`src/rtl/pid_pkg.sv`:
```
// Shared types and width helpers for the incremental PID sequencer.
package pid_pkg;

  localparam int unsigned SHIFT         = 8;
  localparam int unsigned CANT_BITS_DEF = 40;
  localparam int unsigned W_IN_DEF      = 16;
  localparam int unsigned W_K_DEF       = 16;
  localparam int unsigned W_OUT_DEF     = CANT_BITS_DEF - 32;
  localparam int unsigned W_PROD_DEF    = W_IN_DEF + W_K_DEF;

  typedef enum logic [2:0] {IDLE, MAC0, MAC1, MAC2, SCALE} state_e;

  function automatic int unsigned out_width(input int unsigned cant_bits);
    return cant_bits - 32;
  endfunction

  function automatic int unsigned prod_width(input int unsigned w_in, input int unsigned w_k);
    return w_in + w_k;
  endfunction

endpackage

```
`src/rtl/pid_seq_sat_scale.sv`:
```
// Divide-by-2^SHIFT (floor) of the accumulator followed by signed saturation
// to the narrow command width.
module sat_scale
  import pid_pkg::*;
#(
  parameter int unsigned CANT_BITS = CANT_BITS_DEF
) (
  input  logic [CANT_BITS-1:0]            acc_i,
  output logic [out_width(CANT_BITS)-1:0] result_o,
  output logic                            clamped_o
);

  localparam int unsigned W_OUT = out_width(CANT_BITS);

  logic signed [CANT_BITS-1:0] aux;
  logic signed [CANT_BITS-1:0] max_c;
  logic signed [CANT_BITS-1:0] min_c;

  assign aux   = $signed(acc_i) >>> SHIFT;
  assign max_c = {{(CANT_BITS - W_OUT + 1){1'b0}}, {(W_OUT - 1){1'b1}}};
  assign min_c = {{(CANT_BITS - W_OUT + 1){1'b1}}, {(W_OUT - 1){1'b0}}};

  // Full-width signed compare so no high-order bits escape the range check.
  always_comb begin
    result_o  = aux[W_OUT-1:0];
    clamped_o = 1'b0;
    if (aux > max_c) begin
      result_o  = {1'b0, {(W_OUT - 1){1'b1}}};
      clamped_o = 1'b1;
    end else if (aux < min_c) begin
      result_o  = {1'b1, {(W_OUT - 1){1'b0}}};
      clamped_o = 1'b1;
    end
  end

endmodule

```
`src/rtl/pid_seq.sv`:
```
// Incremental PID sequencer: one shared multiplier walks three gain taps into an
// accumulator seeded with u<<8. Optional sat flag output under PID_SAT_FLAG_EN.
module pid_seq
  import pid_pkg::*;
#(
  parameter int unsigned CANT_BITS = CANT_BITS_DEF,
  parameter int unsigned W_IN      = W_IN_DEF,
  parameter int unsigned W_K       = W_K_DEF
) (
  input  logic                 clk,
  input  logic                 reset,
  input  logic                 start,
  input  logic [W_IN-1:0]      err,
  input  logic [W_K-1:0]       k0,
  input  logic [W_K-1:0]       k1,
  input  logic [W_K-1:0]       k2,
  output logic                 busy,
  output logic                 done,
  output logic [CANT_BITS-33:0] u
`ifdef PID_SAT_FLAG_EN
  ,
  output logic                 sat
`endif
);

  localparam int unsigned W_OUT  = out_width(CANT_BITS);
  localparam int unsigned W_PROD = prod_width(W_IN, W_K);

  state_e               state_q, state_d;
  logic [W_IN-1:0]      e0_q, e0_d, e1_q, e1_d, e2_q, e2_d;
  logic [CANT_BITS-1:0] acc_q, acc_d;
  logic [W_OUT-1:0]     u_q, u_d;
  logic                 done_q, done_d;

  logic [W_K-1:0]              mul_k;
  logic [W_IN-1:0]             mul_e;
  logic signed [W_PROD-1:0]    prod;
  logic [CANT_BITS-1:0]        prod_ext;
  logic [CANT_BITS-1:0]        u_ext;
  logic [W_OUT-1:0]            scaled;
  logic                        clamped;

  always_comb begin
    mul_k = k0;
    mul_e = e0_q;
    case (state_q)
      MAC1:    begin mul_k = k1; mul_e = e1_q; end
      MAC2:    begin mul_k = k2; mul_e = e2_q; end
      default: begin mul_k = k0; mul_e = e0_q; end
    endcase
  end

  assign prod     = $signed(mul_k) * $signed(mul_e);
  assign prod_ext = {{(CANT_BITS - W_PROD){prod[W_PROD-1]}}, prod};
  assign u_ext    = {{(CANT_BITS - W_OUT){u_q[W_OUT-1]}}, u_q};

  sat_scale #(
    .CANT_BITS(CANT_BITS)
  ) u_sat_scale (
    .acc_i    (acc_q),
    .result_o (scaled),
    .clamped_o(clamped)
  );

  always_comb begin
    state_d = state_q;
    e0_d    = e0_q;
    e1_d    = e1_q;
    e2_d    = e2_q;
    acc_d   = acc_q;
    u_d     = u_q;
    done_d  = 1'b0;
    case (state_q)
      IDLE: begin
        if (start) begin
          e2_d    = e1_q;
          e1_d    = e0_q;
          e0_d    = err;
          acc_d   = u_ext << SHIFT;
          state_d = MAC0;
        end
      end
      MAC0: begin
        acc_d   = acc_q + prod_ext;
        state_d = MAC1;
      end
      MAC1: begin
        acc_d   = acc_q + prod_ext;
        state_d = MAC2;
      end
      MAC2: begin
        acc_d   = acc_q + prod_ext;
        state_d = SCALE;
      end
      SCALE: begin
        u_d     = scaled;
        done_d  = 1'b1;
        state_d = IDLE;
      end
      default: state_d = IDLE;
    endcase
  end

  always_ff @(posedge clk or posedge reset) begin
    if (reset) begin
      state_q <= IDLE;
      e0_q    <= '0;
      e1_q    <= '0;
      e2_q    <= '0;
      acc_q   <= '0;
      u_q     <= '0;
      done_q  <= 1'b0;
    end else begin
      state_q <= state_d;
      e0_q    <= e0_d;
      e1_q    <= e1_d;
      e2_q    <= e2_d;
      acc_q   <= acc_d;
      u_q     <= u_d;
      done_q  <= done_d;
    end
  end

  // busy spans the done cycle, which already sits back in IDLE.
  assign busy = (state_q != IDLE) | done_q;
  assign done = done_q;
  assign u    = u_q;

`ifdef PID_SAT_FLAG_EN
  logic sat_q;

  always_ff @(posedge clk or posedge reset) begin
    if (reset) begin
      sat_q <= 1'b0;
    end else if (state_q == SCALE) begin
      sat_q <= clamped;
    end
  end

  assign sat = sat_q;
`else
  logic clamped_unused;
  assign clamped_unused = clamped;
`endif

endmodule

```
`config.mk`:
```
export PLATFORM = ihp-sg13g2
export DESIGN_NAME = pid_seq
export DESIGN_NICKNAME = d
export VERILOG_FILES = /design/src/rtl/pid_pkg.sv /design/src/rtl/pid_seq_sat_scale.sv /design/src/rtl/pid_seq.sv
export SDC_FILE = /design/constraint.sdc
export NUM_CORES = 1
export LEC_CHECK = 0
export ABC_AREA = 1
export BUFFER_PORTS_ARGS = -buffer_cell sg13g2_buf_1
export CAP_MARGIN = 20
export CORE_ASPECT_RATIO = 0.5
export CORE_UTILIZATION = 43
export DETAILED_ROUTE_END_ITERATION = 8
export PLACE_DENSITY = 0.58
export SYNTH_ARGS = -nofsm -noshare
export SYNTH_HDL_FRONTEND = slang
export SYNTH_SLANG_ARGS = --single-unit
```
`constraint.sdc`:
```
create_clock -name clk -period 10.85 [get_ports clk]
set_input_delay 0 -clock clk [delete_from_list [all_inputs] [get_ports clk]]
set_output_delay 0 -clock clk [all_outputs]
set_load 0.03 [all_outputs]
```
`ihp-sg13g2_excerpts/config.mk`:
```
# Some lines of ihp-sg13g2/config.mk
# A value set with ?= is a default, which the design's own settings replace.
export DONT_USE_CELLS += \
sg13g2_lgcp_1 \
sg13g2_sighold \
sg13g2_slgcp_1 \
sg13g2_dfrbp_2
export CORE_MARGIN ?= 17.5
export PLACE_DENSITY ?= 0.65
export MIN_ROUTING_LAYER    ?= Metal2
export MAX_ROUTING_LAYER    ?= Metal5
```
`ihp-sg13g2_excerpts/tech.lef`:
```
# Some lines of ihp-sg13g2/lef/sg13g2_tech.lef
LAYER Metal2
  TYPE ROUTING ;
  DIRECTION VERTICAL ;
  PITCH 0.48 ;
  WIDTH 0.20 ;
END Metal2
LAYER Metal3
  TYPE ROUTING ;
  DIRECTION HORIZONTAL ;
  PITCH 0.42 ;
  WIDTH 0.20 ;
END Metal3
LAYER Metal4
  TYPE ROUTING ;
  DIRECTION VERTICAL ;
  PITCH 0.48 ;
  WIDTH 0.20 ;
END Metal4
LAYER Metal5
  TYPE ROUTING ;
  DIRECTION HORIZONTAL ;
  PITCH 0.42 ;
  WIDTH 0.20 ;
END Metal5
# Some lines of ihp-sg13g2/lef/sg13g2_stdcell.lef
SITE CoreSite
  CLASS CORE ;
  SIZE 0.48 BY 3.78 ;
END CoreSite
```
`ihp-sg13g2_excerpts/setRC.tcl`:
```
# Some lines of ihp-sg13g2/setRC.tcl
# Resistance in kohm and capacitance in pF, per um of wire. Final timing uses extracted values instead.
set_layer_rc -layer Metal2 -resistance 2.53519E-03 -capacitance 1.69121E-04
set_layer_rc -layer Metal3 -resistance 1.54329E-03 -capacitance 1.82832E-04
set_layer_rc -layer Metal4 -resistance 6.31424E-04 -capacitance 1.66454E-04
set_layer_rc -layer Metal5 -resistance 6.84051E-04 -capacitance 8.57431E-05
set_wire_rc -signal -resistance 2.07259E-03 -capacitance 1.73072E-04
set_wire_rc -clock -resistance 2.48603E-03 -capacitance 1.44812E-04
```
`ihp-sg13g2_excerpts/cells.lib`:
```
/* Parts of the Liberty data used for synthesis and timing (excerpt, values as in the source). It
   holds, for a selection of cell families, the type with the most instances after synthesis. Some
   cells of the worst setup path after layout are included. Some of that path's arcs have their
   delay table, in full. The other tables are samples, cut to their first index points. Other cells,
   attributes and tables are omitted. */
/* ihp-sg13g2/lib/sg13g2_stdcell_typ_1p20V_25C.lib */
library (sg13g2_stdcell_typ_1p20V_25C) {
  delay_model : table_lookup;
  capacitive_load_unit (1,pf);
  leakage_power_unit : "1pW";
  time_unit : "1ns";
  voltage_unit : "1V";
  nom_temperature : 25;
  nom_voltage : 1.2;
  operating_conditions (sg13g2_stdcell_typ_1p20V_25C) {
    process : 1;
    temperature : 25;
    voltage : 1.2;
  }
  power_lut_template (POWER_7x7ds1) {
    variable_1 : input_transition_time;
    variable_2 : total_output_net_capacitance;
  }
  lu_table_template (TIMING_DELAY_7x7ds1) {
    variable_1 : input_net_transition;
    variable_2 : total_output_net_capacitance;
  }
  cell (sg13g2_dfrbpq_1) {
    area : 48.9888;
    pin (Q) {
      direction : "output";
      function : "IQ";
      timing () {
        related_pin : "CLK";
        timing_sense : non_unate;
        timing_type : rising_edge;
        cell_fall (TIMING_DELAY_7x7ds1) {
          index_1 ("0.0186, 0.0966, 0.174, 0.3294, 0.6408, 1.263, 2.5074");
          index_2 ("0.001, 0.0234, 0.039, 0.0648, 0.108, 0.18, 0.3");
          values ( \
            "0.154285, 0.209118, 0.243731, 0.300859, 0.396453, 0.555453, 0.820278", \
            "0.191894, 0.246853, 0.281603, 0.338701, 0.434144, 0.593605, 0.857955", \
            "0.217177, 0.272107, 0.306819, 0.363899, 0.459339, 0.618299, 0.883161", \
            "0.253708, 0.308658, 0.343414, 0.400468, 0.495945, 0.654813, 0.919667", \
            "0.304544, 0.359502, 0.394272, 0.451322, 0.546755, 0.705678, 0.97054", \
            "0.373717, 0.428682, 0.463415, 0.520528, 0.615938, 0.774976, 1.03977", \
            "0.460282, 0.51517, 0.549932, 0.607023, 0.702482, 0.861511, 1.12629" \
          );
        }
      }
    }
    pin (CLK) {
      direction : "input";
      capacitance : 0.00276968;
    }
    pin (D) {
      direction : "input";
      capacitance : 0.00141962;
    }
    pin (RESET_B) {
      direction : "input";
      capacitance : 0.00508666;
    }
    ff (IQ,IQN) {
      clear : "RESET_B'";
      clocked_on : "CLK";
      next_state : "D";
    }
  }
  cell (sg13g2_inv_1) {
    area : 5.4432;
    cell_leakage_power : 63.0032;
    pin (Y) {
      direction : "output";
      function : "!(A)";
    }
    pin (A) {
      direction : "input";
      capacitance : 0.00286745;
    }
  }
  cell (sg13g2_nand2_1) {
    area : 7.2576;
    cell_leakage_power : 81.2456;
    pin (Y) {
      direction : "output";
      function : "!(A*B)";
      internal_power () {
        related_pin : "B";
        rise_power (POWER_7x7ds1) {
          index_1 ("0.0186, 0.0966");
          index_2 ("0.001, 0.0234, 0.039");
          values ( \
            "0.00191815, 0.00206323, 0.00203896", \
            "0.00176814, 0.00192937, 0.00193448" \
          );
        }
      }
    }
    pin (A) {
      direction : "input";
      capacitance : 0.00288593;
    }
    pin (B) {
      direction : "input";
      capacitance : 0.00297812;
    }
  }
  cell (sg13g2_nand3_1) {
    area : 9.072;
    pin (Y) {
      direction : "output";
      function : "!(A*B*C)";
      timing () {
        related_pin : "A";
        timing_sense : negative_unate;
        timing_type : combinational;
        cell_fall (TIMING_DELAY_7x7ds1) {
          index_1 ("0.0186, 0.0966, 0.174, 0.3294, 0.6408, 1.263, 2.5074");
          index_2 ("0.001, 0.0234, 0.039, 0.0648, 0.108, 0.18, 0.3");
          values ( \
            "0.0439296, 0.180243, 0.273306, 0.426913, 0.684112, 1.11264, 1.82685", \
            "0.0694206, 0.217081, 0.310674, 0.464647, 0.722055, 1.15111, 1.86538", \
            "0.0856332, 0.252329, 0.347774, 0.502035, 0.759518, 1.18809, 1.90242", \
            "0.108146, 0.311207, 0.416124, 0.575859, 0.834069, 1.2623, 1.97746", \
            "0.140848, 0.401689, 0.527262, 0.708536, 0.98259, 1.41476, 2.12781", \
            "0.187646, 0.531913, 0.692326, 0.915855, 1.23504, 1.70455, 2.43509", \
            "0.254861, 0.712685, 0.926169, 1.21319, 1.61689, 2.17871, 2.99382" \
          );
        }
      }
    }
    pin (A) {
      direction : "input";
      capacitance : 0.00287977;
    }
    pin (B) {
      direction : "input";
      capacitance : 0.00300949;
    }
    pin (C) {
      direction : "input";
      capacitance : 0.00297917;
    }
  }
  cell (sg13g2_nor2_1) {
    area : 7.2576;
    cell_leakage_power : 82.9235;
    pin (Y) {
      direction : "output";
      function : "!(A+B)";
    }
    pin (A) {
      direction : "input";
      capacitance : 0.00304068;
    }
    pin (B) {
      direction : "input";
      capacitance : 0.00291906;
    }
  }
  cell (sg13g2_xnor2_1) {
    area : 14.5152;
    cell_leakage_power : 194.767;
    pin (Y) {
      direction : "output";
      function : "!(A^B)";
      internal_power () {
        related_pin : "B";
        rise_power (POWER_7x7ds1) {
          index_1 ("0.0186, 0.0966");
          index_2 ("0.001, 0.0234, 0.039");
          values ( \
            "0.00795466, 0.0079216, 0.00774113", \
            "0.00761747, 0.00777512, 0.00773681" \
          );
        }
      }
    }
    pin (A) {
      direction : "input";
      capacitance : 0.00562179;
    }
    pin (B) {
      direction : "input";
      capacitance : 0.00508831;
    }
  }
}
```
======== Cells and area after synthesis, for the excerpt's cell types ========
instances and area
  cell type         number  area (µm²)
  nand2_1           457     3316.7
  nor2_1            341     2474.8
  xnor2_1           298     4325.5
  inv_1             209     1137.6
  nand3_1           147     1333.6
  dfrbpq_1          100     4898.9
  other types (30)  1279    14552.8
  all cells         2831    32040.0

======== Slew, load and delay along the final worst setup path ========
Loads are pin plus wire capacitance. Wire resistance can move a delay away from a plain table lookup.
start of the path
  path type ............................... register to register
  launch clock arrival .................... 0.2170 ns
arcs
  cell type       arc       transitions   wire delay to the input (ns)  slew at the input (ns)  output load (pF)  cell delay (ns)  output arrival (ns)
  dfrbpq_1        CLK -> Q  rise -> fall  0.0000                        0.0264                  0.0609            0.2954           0.5125
  inv_8           A -> Y    fall -> rise  0.0009                        0.1905                  0.0176            0.0489           0.5623
  nand2_2         A -> Y    rise -> fall  0.0001                        0.0420                  0.0107            0.0567           0.6191
  buf_1           A -> X    fall -> fall  0.0001                        0.0469                  0.0575            0.1959           0.8150
  buf_1           A -> X    fall -> fall  0.0010                        0.1817                  0.0408            0.2035           1.0196
  a221oi_1        A2 -> Y   fall -> rise  0.0009                        0.1323                  0.0723            0.7889           1.8094
  nor2_1          B -> Y    rise -> fall  0.0040                        0.9383                  0.0175            0.2686           2.0820
  xnor2_1         A -> Y    fall -> fall  0.0001                        0.2299                  0.0105            0.1836           2.2657
  a21oi_1         A1 -> Y   fall -> rise  0.0000                        0.0991                  0.0100            0.1286           2.3943
  xnor2_1         B -> Y    rise -> rise  0.0001                        0.1156                  0.0101            0.1385           2.5328
  xnor2_1         B -> Y    rise -> rise  0.0000                        0.1240                  0.0108            0.1460           2.6789
  xor2_1          B -> X    rise -> rise  0.0001                        0.1266                  0.0133            0.1862           2.8652
  (+32 left out)  n/a       n/a           n/a                           n/a                     n/a               n/a              n/a
  xnor2_1         B -> Y    rise -> rise  0.0004                        0.1900                  0.0194            0.2277           6.0438
  nand2_1         B -> Y    rise -> fall  0.0001                        0.2033                  0.0094            0.1256           6.1695
  nor2b_1         A -> Y    fall -> rise  0.0000                        0.0954                  0.0086            0.1073           6.2769
  nand4_1         B -> Y    rise -> fall  0.0001                        0.0973                  0.0072            0.1479           6.4249
  nand2_2         A -> Y    fall -> rise  0.0001                        0.1169                  0.0123            0.0651           6.4901
  nand3_1         A -> Y    rise -> fall  0.0001                        0.0508                  0.0033            0.0690           6.5591
  nand2_1         A -> Y    fall -> rise  0.0000                        0.0800                  0.0070            0.0608           6.6200
  nand2_2         A -> Y    rise -> fall  0.0000                        0.0549                  0.0067            0.0512           6.6712
  nand2_1         A -> Y    fall -> rise  0.0001                        0.0378                  0.0060            0.0435           6.7148
  nand2_2         A -> Y    rise -> fall  0.0000                        0.0484                  0.0042            0.0433           6.7581
  nand3_1         A -> Y    fall -> rise  0.0000                        0.0373                  0.0066            0.0484           6.8066
  nand2_2         A -> Y    rise -> fall  0.0000                        0.0667                  0.0020            0.0431           6.8498
at the end point
  arrival time ............................ 6.8498 ns
  data required time ...................... 10.9689 ns
  path slack .............................. 4.1192 ns

==> out/results.txt <==
GRT overflow -> 0
max incr delay on CP -> 0.79 ns
Placer Congestion -> 0.4857
Die W -> 421.0 um
largest net degree at the start of global routing -> 17
min Tclk post-route -> 6.731 ns
R2R cell count -> 55
crit path kind -> reg -> reg
Via Count -> 16.67k
num ports -> 77
number of global-route vias before repair -> 17.20k
clock latency on the worst-skew pair -> 0.23 ns
crit path max fanout -> 8
Syn. warnings -> 1
Core Area -> 72850 um^2
max-fanout violation count -> 1
Tap Count -> 0
Rel. slew slack -> 62.58%
Seq/Total Area, Yosys -> 15.29%
synthesized cell area -> 32040 um^2
Worst-path clk slew -> 0.03 ns
Final Cell Area -> 32710 um^2
Diodes inserted -> 0
share of cells above drive strength 1 -> 6.655%
CP startpoint kind -> flop
Synth Register Bits -> 100
pre-CTS setup slack -> 4.105 ns
H-tree level count -> 4
Tightest Hold Check Type -> in -> async
TritonCTS Sinks -> 100
critical path data required time -> 10.97 ns
Syn Inst Count -> 2831
failing checks -> fanout limit
RSZ-0062 raised after global routing -> false
Longest Clk Path Bufs -> 2
Die Footprint -> 96010 um^2
clk root buf -> buf_16
height of the die -> 228.0 um
Area growth, synth to finish -> 2.101%
Final ANT Viol Nets -> 0
Initial DRT Pass Iterations -> 5
Tightest Pin Transition -> 0.9383 ns
antenna violations before repair -> 0
nets -> 2987
post-route setup TNS -> 0 ns
reg-to-reg endpoint -> acc_q[39]
Worst path slowest cell -> a221oi_1
DR vias/cell -> 5.690
number of setup violations in the final report -> 0
Peak Freq -> 0.1486 GHz
synthesized area per cell -> 11.32 um^2
WL/cell -> 21.94 um
critical path arrival -> 6.85 ns
std cell rows -> 50
Final Cycle Share -> 62.04%
final hold violation count -> 0
most frequent CP cell -> nand2_2
TritonCTS buffer count -> 17
Final HPWL DP -> 55.57 mm
Critical Path Sink Type -> flop
dpl cell area -> 31600 um^2
Setup WS post-layout -> 4.119 ns
fillers -> 4689
Total Wirelength -> 64.29 mm
max-cap violation count -> 0
post-detailed-route DRC marker count -> 0
FF-to-FF Start -> state_q[2]
Starting Density -> 43.98%
first-pass GRT wire length -> 103.6 mm
r2r setup slk -> 4.12 ns
Buffers on Ports -> 76
Main synth FF type -> dfrbpq_1
Mapped Nets -> 2898
Total GRT Usage -> 8.851%
Setup Buffers After CTS -> 0
Fin Clk Skew -> 0.01737 ns
outcome -> complete, but fails checks
number of DRC markers in iteration 0 -> 588
CTS tree -> built
Pins Over Slew Limit -> 0
Synth cell types -> 36
layer usage:
layer	GRT usage, %	wire [um]	up-vias	part of all wire, %
Metal1	-	-	9141	-
Metal2	19.03	30990	7355	48
Metal3	16.48	32270	172	50
Metal4	0.05328	990	4	1.5
Metal5	0	36	-	0.056
how the worst max path moves through the flow:
stage                     cells past startpoint        end       start  slack, ns
after detailed placement                     55  acc_q[39]  state_q[2]       4.10
after CTS                                    55  acc_q[39]  state_q[2]       4.13
final                                        55  acc_q[39]  state_q[2]       4.12
after global routing                         57  acc_q[39]  state_q[2]       3.34
after global placement                       55  acc_q[39]  state_q[2]       4.23
after floorplan                              54  acc_q[39]  state_q[1]       5.98
final cells by class:
| type | instances | area, um^2 | share of cell area, % |
|---|---|---|---|
| inverter | 235 | 1392 | 4.254 |
| timing repair buffer | 198 | 1591 | 4.864 |
| clock buffer | 17 | 771.1 | 2.357 |
| clock inverter | 12 | 65.32 | 0.1997 |
| sequential | 100 | 4899 | 14.98 |
| multi-input combinational | 2368 | 24000 | 73.35 |
critical path, delay by kind of cell, from the launching register on:
family,cells,cell delay (ns)
buf+inv,5,0.83
compound gates,2,0.92
xor+xnor,11,1.80
flops,1,0.30
simple gates,37,2.82
per-stage QoR:
stage                     hold WS [ns]  utilization [%]  std cells
after floorplan                 0.1141                -       2831
after global placement          0.1811            43.38       2884
after detailed placement        0.1882            43.38       2884
after CTS                       0.1000            44.91       2930
after global routing            0.1175            44.91       2930
final                           0.1407            44.91       2930
cell families after synthesis:
logic type      count (synthesis)  share of synthesized area (%)
compound gates                417                          13.03
xor+xnor                      541                          24.51
buf+inv                       363                          9.820
flops                         100                          15.29
mux                            27                          1.529
simple gates                 1383                          35.82
registers in the layout, indices dropped and copies added (netlist names):
register and cells:
acc_q 40, e0_q 16, e1_q 16, e2_q 16, u 8, state_q 3
done 1
repair_timing:
action | 4_1_cts | 5_1_grt
gates resized for setup | 0 | 0
hold buffers | 17 | 0
hold endpoints to repair | 17 | 0
Yosys cell counts, types with 13 or more instances:
master	count	share of area, %
nand2_1	457	10
nor2_1	341	7.7
xnor2_1	298	14
xor2_1	243	11
inv_1	209	3.6
a21oi_1	202	5.7
nand3_1	147	4.2
nand2_2	117	4.0
o21ai_1	107	3.0
dfrbpq_1	100	15
nor2b_1	100	2.8
a21o_1	82	3.3
nand2b_1	76	2.2
and2_1	68	1.9
buf_1	46	1.0
buf_2	34	0.96
mux2_1	27	1.5
buf_8	22	1.6
buf_4	19	0.86
nor2_2	17	0.58
inv_2	16	0.36
a22oi_1	13	0.44
nor3_1	13	0.37
cells in the final DEF, fill, tap and decap left out, types with 4 or more instances in the layout:
| cell type | netlist | routed |
|---|---|---|
| or2_1 | 5 | 5 |
| xnor2_1 | 298 | 298 |
| xor2_1 | 243 | 243 |
| nand3_1 | 147 | 147 |
| o21ai_1 | 107 | 107 |
| nand2b_1 | 76 | 76 |
| inv_8 | 4 | 4 |
| nor3_1 | 13 | 13 |
| nor2_2 | 17 | 17 |
| a22oi_1 | 13 | 13 |
| a21o_1 | 82 | 82 |
| buf_16 | 7 | 17 |
| dfrbpq_1 | 100 | 100 |
| nor4_1 | 7 | 7 |
| nand2_2 | 117 | 117 |
| a21oi_2 | 8 | 8 |
| nand2_1 | 457 | 457 |
| and3_1 | 5 | 5 |
| inv_2 | 16 | 16 |
| a21oi_1 | 202 | 202 |
| nand3b_1 | 11 | 11 |
| mux2_1 | 27 | 27 |
| nor2_1 | 341 | 341 |
| nand2b_2 | 5 | 5 |
| a221oi_1 | 5 | 5 |
| and2_1 | 68 | 68 |
| inv_4 | 6 | 6 |
| nor2b_1 | 100 | 100 |
| dlygate4sd3_1 | 0 | 17 |
| nand4_1 | 9 | 9 |
| nor2b_2 | 4 | 4 |
| inv_1 | 209 | 221 |
| buf_1 | 46 | 181 |
Power is not shown: default switching activity piles up to over one toggle a cycle in this logic, so the estimate is an artifact.
